## config.mk

```make
export PLATFORM = asap7
export DESIGN_NAME = serial_word_receiver
export DESIGN_NICKNAME = d
export VERILOG_FILES = /design/src/rtl/serial_word_receiver.sv
export SDC_FILE = /design/constraint.sdc
export NUM_CORES = 1
export LEC_CHECK = 0
export BUFFER_PORTS_ARGS = -buffer_cell BUFx2_ASAP7_75t_R
export CORE_MARGIN = 1
export CORE_UTILIZATION = 35
export CORNER = TC
export DETAILED_ROUTE_END_ITERATION = 12
export HOLD_SLACK_MARGIN = 5.0
export PLACE_DENSITY = 0.65
export RECOVER_POWER = 50
export SLEW_MARGIN = 20
export SYNTH_ARGS = -nofsm -noshare
export SYNTH_HDL_FRONTEND = slang
export SYNTH_SLANG_ARGS = --single-unit
```

## constraint.sdc

```tcl
# times in ps, capacitances in fF
create_clock -name CLK -period 220 [get_ports CLK]
set_input_delay 66 -clock CLK [delete_from_list [all_inputs] [get_ports CLK]]
set_output_delay 66 -clock CLK [all_outputs]
set_load 2 [all_outputs]
```

## src/rtl/serial_word_receiver.sv

```systemverilog
// serial_word_receiver
// Receives a one-bit-per-clock serial stream and rebuilds WIDTH-bit words.
// Bit 0 of a word is the first bit received. Each finished word goes into a
// one-entry output buffer that a downstream consumer drains with a
// valid/ready handshake. Two one-cycle status pulses are produced:
//   overrun - a finished word was dropped because the buffer was still full
//   resync  - a frame_start arrived mid-word and the partial word was dropped
module serial_word_receiver #(
  parameter int WIDTH      = 8,
  parameter bit CONTINUOUS = 1'b1
) (
  input  logic                       CLK,
  input  logic                       RST,
  input  logic                       bit_in,
  input  logic                       bit_valid,
  input  logic                       frame_start,
  output logic [0:WIDTH-1]           word_out,
  output logic                       word_valid,
  input  logic                       word_ready,
  output logic [$clog2(WIDTH)-1:0]   bit_count,
  output logic                       busy,
  output logic                       overrun,
  output logic                       resync
);

  localparam int CW = $clog2(WIDTH);

  // Index of the final bit of a word; storing a bit here completes the word.
  localparam logic [CW-1:0] LAST_IDX = CW'(WIDTH - 1);

  typedef enum logic {
    IDLE    = 1'b0,
    COLLECT = 1'b1
  } state_t;

  state_t              state_q, state_d;
  logic [0:WIDTH-1]    shift_q, shift_d;
  logic [CW-1:0]       count_q, count_d;
  logic [0:WIDTH-1]    word_q, word_d;
  logic                valid_q, valid_d;
  logic                overrun_q, overrun_d;
  logic                resync_q, resync_d;

  // Word under construction with the current bit merged in at its index.
  logic [0:WIDTH-1]    assembled;
  // High when this edge stores the last bit of a word.
  logic                complete;
  // High when the consumer takes the buffered word on this edge.
  logic                consume;

  assign consume = valid_q & word_ready;

  // State register and all datapath flops; reset clears everything.
  always_ff @(posedge CLK or posedge RST) begin
    if (RST) begin
      state_q   <= IDLE;
      shift_q   <= '0;
      count_q   <= '0;
      word_q    <= '0;
      valid_q   <= 1'b0;
      overrun_q <= 1'b0;
      resync_q  <= 1'b0;
    end else begin
      state_q   <= state_d;
      shift_q   <= shift_d;
      count_q   <= count_d;
      word_q    <= word_d;
      valid_q   <= valid_d;
      overrun_q <= overrun_d;
      resync_q  <= resync_d;
    end
  end

  // Bit collection FSM: decides where the incoming bit lands and whether a
  // word completes on this edge.
  always_comb begin
    state_d   = state_q;
    shift_d   = shift_q;
    count_d   = count_q;
    resync_d  = 1'b0;
    complete  = 1'b0;
    assembled = shift_q;

    if (bit_valid) begin
      case (state_q)
        IDLE: begin
          // Only a framed bit can start a word from idle.
          if (frame_start) begin
            shift_d    = '0;
            shift_d[0] = bit_in;
            count_d    = CW'(1);
            state_d    = COLLECT;
          end
        end

        COLLECT: begin
          if (frame_start && (count_q != '0)) begin
            // Frame restarted mid-word: throw away the partial word and
            // treat this bit as bit 0 of a fresh word.
            resync_d   = 1'b1;
            shift_d    = '0;
            shift_d[0] = bit_in;
            count_d    = CW'(1);
          end else begin
            // A frame_start at count 0 lands here too: it is simply bit 0.
            assembled[count_q] = bit_in;
            if (count_q == LAST_IDX) begin
              complete = 1'b1;
              shift_d  = '0;
              count_d  = '0;
              state_d  = CONTINUOUS ? COLLECT : IDLE;
            end else begin
              shift_d = assembled;
              count_d = count_q + CW'(1);
            end
          end
        end

        default: begin
          state_d = IDLE;
        end
      endcase
    end
  end

  // Output buffer: load a finished word if there is room (including room
  // freed by a consume on this same edge), otherwise drop it and flag it.
  always_comb begin
    word_d    = word_q;
    valid_d   = valid_q;
    overrun_d = 1'b0;

    if (complete) begin
      if (!valid_q || word_ready) begin
        word_d  = assembled;
        valid_d = 1'b1;
      end else begin
        overrun_d = 1'b1;
      end
    end else if (consume) begin
      valid_d = 1'b0;
    end
  end

  assign word_out   = word_q;
  assign word_valid = valid_q;
  assign bit_count  = count_q;
  assign busy       = (state_q == COLLECT);
  assign overrun    = overrun_q;
  assign resync     = resync_q;

endmodule

```

Word-level counts from Yosys, hierarchy flattened
Cells that the tools add are included.
{"block": "word_totals", "rom_bits": 0, "input_bits": 6, "latchBits": 0, "elab_cells": 53, "memories": 0, "reg_bits": 23, "mem_bits_rw": 0}
{"block": "op_classes", "multipliers": 0, "magnitude_cmp": 2, "addsub": 1, "div": 0, "shifts": 0, "n_eq_ne": 3, "muxes": 28, "n_reduce_logical": 9, "n_bitwise": 3}
{"cell": "$mux W8", "n": 6}
{"cell": "$pmux W8 S2", "n": 1}
{"cell": "$mux W1", "n": 14}
{"cell": "$mux W3", "n": 3}
{"cell": "$bwmux W8", "n": 1}
{"cell": "$pmux W3 S2", "n": 1}
{"cell": "$reduce_and A2 Y1", "n": 3}
{"cell": "$ge A4 B4 Y1 const B", "n": 1}
{"cell": "$lt A4 B1 Y1 const B", "n": 1}
{"cell": "$not A3 Y4", "n": 1}
{"cell": "$add A3 B1 Y3 const B", "n": 1}
{"cell": "$demux W1 S3", "n": 1}
{"cell": "$eq A3 B3 Y1 const B", "n": 1}
{"cell": "$reduce_bool A3 Y1", "n": 1}
{"cell": "$logic_and A1 B1 Y1", "n": 2}
{"cell": "$ne A2 B1 Y1 const B", "n": 1}
{"cell": "$ne A2 B2 Y1 const B", "n": 1}
{"cell": "$pmux W1 S2", "n": 1}
{"cell": "$reduce_bool A2 Y1", "n": 1}
{"cell": "$and A1 B1 Y1", "n": 1}
{"cell": "$logic_not A1 Y1", "n": 1}
{"cell": "$logic_or A1 B1 Y1", "n": 1}
{"cell": "$not A1 Y1", "n": 1}

Depth between registers and ports, before layout
Gate-level depths: netlist of the first run.
{"block": "depth", "ltp_word": 9, "depth_mapped": 6}

Worst setup path before layout of the first run
Ideal clock, no wire load.
{"block": "synth_path", "kind": "register -> register", "from": "reg count_q[1] (netlist: bit_count[1])", "to": "reg shift_q[6] (netlist name)", "path_stages_with_launch": 7, "setup_slack_ps": -5.2, "setup_time_ps": 28.3, "t_required_ps": 191.7, "synth_period_minus_slack_ps": 225.2, "arrival_time_ps": 196.8, "cell_sequence": "DFFASRHQNx1 -> BUFx6f -> NAND2x1 -> AO21x1 -> AO21x1 -> BUFx3 -> OAI22x1"}
{"block": "synth_via", "elab_chain_len": 9}
{"element": "start: declaration", "line_no": "38", "text": "logic [CW-1:0] count_q, count_d;"}
{"element": "start signal: assignment", "line_no": "66", "text": "count_q <= count_d;"}
{"element": "$not A3 Y4 (implied by the code)", "line_no": "106", "text": "assembled[count_q] = bit_in;"}
{"element": "$ge A4 B4 Y1 (implied by the code) / $lt A4 B1 Y1 (equally long branches)", "line_no": "106"}
{"element": "$logic_and A1 B1 Y1 (implied by the code)", "line_no": "106"}
{"element": "$mux W1 (implied by the code)", "line_no": "106"}
{"element": "$demux W1 S3", "line_no": "106"}
{"element": "$bwmux W8", "line_no": "106"}
{"element": "$mux W8", "line_no": "107", "text": "if (count_q == LAST_IDX) begin"}
{"element": "$mux W8 *", "line_no": "97", "text": "if (frame_start && (count_q != '0)) begin"}
{"element": "$pmux W8 S2 *", "line_no": "85", "text": "case (state_q)"}
{"element": "end signal: assignment", "line_no": "65", "text": "shift_q <= shift_d;"}
{"element": "end: declaration", "line_no": "37", "text": "logic [0:WIDTH-1] shift_q, shift_d;"}
Mark *: on every way between the ends. The rest lies on a longest branch, timed or not.
A chain may end at the register's enable or synchronous reset.

Worst setup path after layout of the first run
{"block": "layout_path", "from": "reg count_q[2] (netlist: bit_count[2])", "to": "out bit_count[2]"}
{"element": "end: declaration", "line_no": "20", "text": "output logic [$clog2(WIDTH)-1:0] bit_count,"}
No word-level cell between the ends.

==> results of run 1 <==
-- how the worst min path moves through the flow --
stage / startpoint / end / slack, ps / cells past startpoint
floorplan: shift_q[0] / shift_q[0] / 55 / 1
global placement: shift_q[0] / shift_q[0] / 58 / 1
detailed placement: word_out[5] / word_out[5] / 59 / 1
CTS: word_ready / overrun / 37 / 3
global route: word_ready / overrun / 36 / 3
finish: word_ready / overrun / 38 / 3
-- Yosys cell counts (all sizes together) --
master and n:
AND4 7, TIEHI 1, OR3 4, OR2 4, BUF 9, INV 19
AND3 11, NAND3 1, AOI22 1, OA211 1, OAI21 1, AO21 15
DFFASRHQN 22, OA21 2, NAND2 5, AOI21 10, AO211 1, AND2 1
NOR2 6, OAI22 6
-- repair_timing --
action,4_1_cts,5_1_grt
setup buffers,19,7
setup endpoints to repair,26,31
gates resized for setup,25,13
pin swaps,1,4
-- routing by layer --
layer  vias up  GRT usage  part of all wire
M7           -          0                 0
M6           0          0                 0
M5           0     0.0154             0.024
M4          10     0.0176             0.065
M3          57      0.107              0.50
M2         774      0.106              0.41
M1         559          -                 -
-- through the flow --
stage | std cells | cell area [µm²]
2_1_floorplan | 148 | 19.3
3_3_place_gp | 228 | 22.8
3_5_place_dp | 228 | 22.8
4_1_cts | 251 | 25.5
5_1_grt | 256 | 26.2
6_report | 256 | 26.2
-- logic make-up (layout without fill, tap and decap cells) --
| kind of cell | count (synthesis) | count (layout) | synth area share |
|---|---|---|---|
| compound gates | 37 | 37 | 0.230 |
| other cells | 1 | 22 | 0.00239 |
| buf+inv | 28 | 84 | 0.106 |
| flops | 22 | 22 | 0.456 |
| simple gates | 39 | 39 | 0.206 |
-- power by group --
part | total [mW] | internal, mW | switching, mW
Combinational | 0.289 | 0.165 | 0.124
Clock | 0.0540 | 0.0161 | 0.0379
Sequential | 0.179 | 0.154 | 0.0257
-- cell type report --
cell class                 instances  area [µm²]
tap                               52        1.52
fill                             278        24.3
sequential                        22        8.34
timing repair buffer              61        5.92
inverter                          19       0.977
clock buffer                       3       0.219
clock inverter                     1      0.0729
tie                               22       0.962
multi-input combinational         76        8.15
-- flip-flops by register name (all words and copies together) (netlist names) --
register	flops
overrun	1
word_out	8
bit_count	3
resync	1
word_valid	1
busy	1
shift_q	7
-- worst register-to-register path: stages (launching register included) --
cell and delay [ps]:
DFFASRHQNx1 72, BUFx3 36, NOR2x2 15, AND4x2 46, BUFx6f 26, AND3x1 27, AOI21x1 10
==> impl_metrics.tcl, run 1 <==
set metrics [dict create \
    finalPower_uw 523 \
    wl_m4_um 22 \
    final_cell_mix "BUFx3, DFFASRHQNx1, TIEHIx1" \
    drc 0 \
    drive_above_1_share 0.436 \
    drt.antenna.violating_nets 0 \
    reg2reg_to "word_out[3]" \
    portBuffers 20 \
    dr.first_iter.drc_count 38 \
    ioPinCount 21 \
    r2r-start "bit_count[1]" \
    timing.final.crit_share 1.09 \
    ir_worst_vdd_uv 4140 \
    worst_slew_pin_slew_ps 98.0 \
    core_um2 50.4 \
    grt_pass1_vias 1302 \
    grt_use_total 0.0508 \
    rsz0062_at_grt "yes" \
    wl_m2_um 138 \
    clk_pin_slew_ps 40 \
    fin_crit_ps 240 \
    die_h_um 9.23 \
    fin_setup_tns_ps -230 \
    firstDrtPassIters 3 \
    endpoint_kind "primary output" \
    post_drt_wl_per_cell_um 1.33 \
    clk_latency_ps 49 \
    cp-startpoint "bit_count[2]" \
    syn_area_um2 18.3 \
    grt_max_degree 23 \
    maxSlewHeadroom 0.694 \
    hpwl_um 253 \
    syn_avg_cell_area_um2 0.144 \
    overflow 0 \
    cts_tree "done" \
    utilization 0.519 \
    routed_wl_um 340 \
    numCtsBuffers 3 \
    synth_area_leader_cell "DFFASRHQNx1" \
    synth.ff_latch_count 22 \
    crit_fanout 2 \
    clockRootBuffer "BUFx2" \
    crit_required_ps 154 \
    place_congestion 0.508 \
    wl_m3_um 171 \
    die_area_um2 85.1 \
    die_w_um 9.23 \
    nets 211 \
    crit_buf_inv 3 \
    ctsHtreeMaxLevel 1 \
    hold_viol_final 0 \
    initial_core_util 0.363 \
    clock-sinks 22 \
    cp.depth 3 \
    setup_slack_ps -20.5 \
    diodes 0 \
    violations "setup timing" \
    worstSetupPathType "reg -> out" \
    rrSetupSlack_ps -16 \
    power_density_mw_per_mm2 20000 \
    synth_warnings 1 \
    mostFrequentLayoutCell "BUFx3" \
    setup_viol 19 \
    cts_hold_repair.buffers 0 \
    clock_path_buffers 2 \
    drv_cap 0 \
    synth.yosys.seq_area_share 0.456 \
    vias 1400 \
    status "complete, but fails checks" \
    slowest_delay_ps 78 \
    critPathArrivalTime_ps 174 \
    yosysTopAreaCellShare 0.456 \
    netlist_top_cells_area "DFFASRHQNx1, AOI21x1, AO21x1" \
    max_freq_mhz 4160 \
    cp-start-kind "register" \
    num_rows 26 \
    hold-worst-slack_ps 38.2 \
    crit_path_top_delay_cell "DFFASRHQNx1" \
    path_common_cell "BUFx6f" \
    clock_skew_ps 4.68 \
    dp_slack_ps -6.96 \
    leakagePower_nw 21.7 \
    hold_class "in -> reg" \
    cp_top_family "flip-flops" \
    ys_types 29 \
    area_growth_pct 43.1 \
    crit_path_end "bit_count[2]" \
    final_max_slew_viol_count 0 \
    syn_inst 127 \
    grt_pass1_wl_um 576 \
    r2r_cells 6 \
    crit_chain "INVx3, BUFx6f, BUFx6f" \
    viasPerCell 5.47 \
]
Power figures use the tool's default switching activity.
==> run 2, diff against run 1 <==
Settings changed: PLACE_DENSITY 0.65 to 0.63.
Clock period 220 ps to 280 ps, I/O delays scaled along.
==> impl_metrics.tcl, run 2 (synthesis gave the netlist of run 1 again) <==
set metrics [dict create \
    endpoint_kind "primary output" \
    die_h_um 9.23 \
    vias 1272 \
    highest_layer "M5" \
    diodes 0 \
    portBuffers 20 \
    mostFrequentLayoutCell "BUFx2" \
    r2r_cells 6 \
    maxSlewHeadroom 0.700 \
    critPathArrivalTime_ps 188 \
    drc 0 \
    firstDrtPassIters 2 \
    seqCellArea_um2 8.34 \
    crit_path_top_delay_cell "DFFASRHQNx1" \
    initial_core_util 0.363 \
    fin_setup_tns_ps 0 \
    hold_viol_final 0 \
    fin_crit_ps 272 \
    leakagePower_nw 14.6 \
    cp-start-kind "register" \
    num_rows 26 \
    die_area_um2 85.1 \
    crit_fanout 12 \
    area_growth_pct 20.8 \
    status "finished clean" \
    place_congestion 0.502 \
    min_from "word_out[3]" \
    clockRootBuffer "BUFx2" \
    ctsHtreeMaxLevel 1 \
    overflow 0 \
    fill_cells 288 \
    min_to "word_out[3]" \
    drive_above_1_share 0.304 \
    slowest_delay_ps 66 \
    clk_pin_slew_ps 37 \
    final_cell_mix "BUFx2, DFFASRHQNx1, TIEHIx1" \
    cts_tree "done" \
    rrSetupSlack_ps 24 \
    grt_pass1_wl_um 501 \
    clk_latency_ps 49 \
    clock-sinks 22 \
    grt_max_degree 23 \
    max_freq_mhz 3680 \
    grt_pass1_vias 1158 \
    grt_use_total 0.0456 \
    crit_chain "BUFx4f, INVx2, BUFx2" \
    wl_m2_um 111 \
    hpwl_um 236 \
    multi_input_area_um2 7.96 \
    routed_wl_um 299 \
    worstSetupPathType "reg -> out" \
    timing.final.crit_share 0.971 \
    worst_slew_pin_slew_ps 96.0 \
    core_um2 50.4 \
    r2r-start "bit_count[2]" \
    hold_class "reg -> reg" \
    post_drt_wl_per_cell_um 1.34 \
    wl_m4_um 27 \
    drv_cap 0 \
    power_density_mw_per_mm2 15000 \
    crit_required_ps 196 \
    drt.antenna.violating_nets 0 \
    numCtsBuffers 3 \
    nets 178 \
    clock_skew_ps 5.58 \
    rsz0062_at_grt "no" \
    largest_reg_flops 8 \
    dr.first_iter.drc_count 15 \
    ioPinCount 21 \
    setup_viol 0 \
    viasPerCell 5.70 \
    die_w_um 9.23 \
    reg2reg_to "word_out[7]" \
    ir_worst_vdd_uv 2740 \
    wl_m3_um 148 \
    clock_path_buffers 2 \
    finalPower_uw 332 \
    final_max_slew_viol_count 0 \
    holdPathStages 1 \
]
==> run 2: changes by cell type in the layout (fill, tap and decap cells not counted), sizes merged <==
| cell | previous run | this run |
|---|---|---|
| BUF | 64 | 31 |
==> run 2: worst max-delay path by stage <==
stage | to | slack (ps) | from | cells past startpoint
2_1_floorplan | shift_q[6] | 55 | bit_count[1] | 6
3_3_place_gp | word_out[7] | 23 | frame_start | 6
3_5_place_dp | word_out[7] | 21 | frame_start | 6
4_1_cts | busy | 6 | busy | 2
5_1_grt | bit_count[1] | 0.008 | bit_count[1] | 3
6_report | bit_count[1] | 8 | bit_count[1] | 3
==> run 2: cell type report <==
cell class	instances	share of cell area
Clock inverter	1	0.00330
Clock buffer	3	0.00990
Tie cell	22	0.0436
Tap cell	52	0.0686
Sequential cell	22	0.378
Multi-Input combinational cell	76	0.360
Timing Repair Buffer	28	0.0964
Inverter	19	0.0403
==> run 2: routing by layer <==
layer,global-route usage,vias up
M6,0,0
M1,-,493
M4,0.0152,17
M5,0.0184,0
M7,0,-
M3,0.0904,64
M2,0.0986,698
==> run 2: what timing repair did <==
action | in CTS | in global routing
endpoints found under the setup margin | 3 | 2
endpoints found under the hold margin | 0 | 0
hold buffers | 0 | 0
cloned | 0 | 0
gates resized for setup | 1 | 1
setup buffers | 2 | 1
==> run 2: where the power goes <==
part / switching [mW] / internal [mW]
Sequential: 0.0226 / 0.121
Combinational: 0.0796 / 0.0677
Clock: 0.0290 / 0.0126
==> run 2: per-stage QoR <==
stage          cells  area (µm²)  utilization  setup WS, ps  hold slack, ps
2_1_floorplan    148        19.2            -          54.8            55.1
3_3_place_gp     216        21.5        0.427          22.5            57.9
3_5_place_dp     216        21.5        0.427          21.1            58.0
4_1_cts          222        22.0        0.437          5.94            54.5
5_1_grt          223        22.1        0.438       0.00765            52.9
6_report         223        22.1        0.438          8.26            55.1
==> run 2: worst max-delay path: cells and delay by family, from the launching register on <==
family | cells | cell delay, ps
buf+inv | 3 | 72
flops | 1 | 66
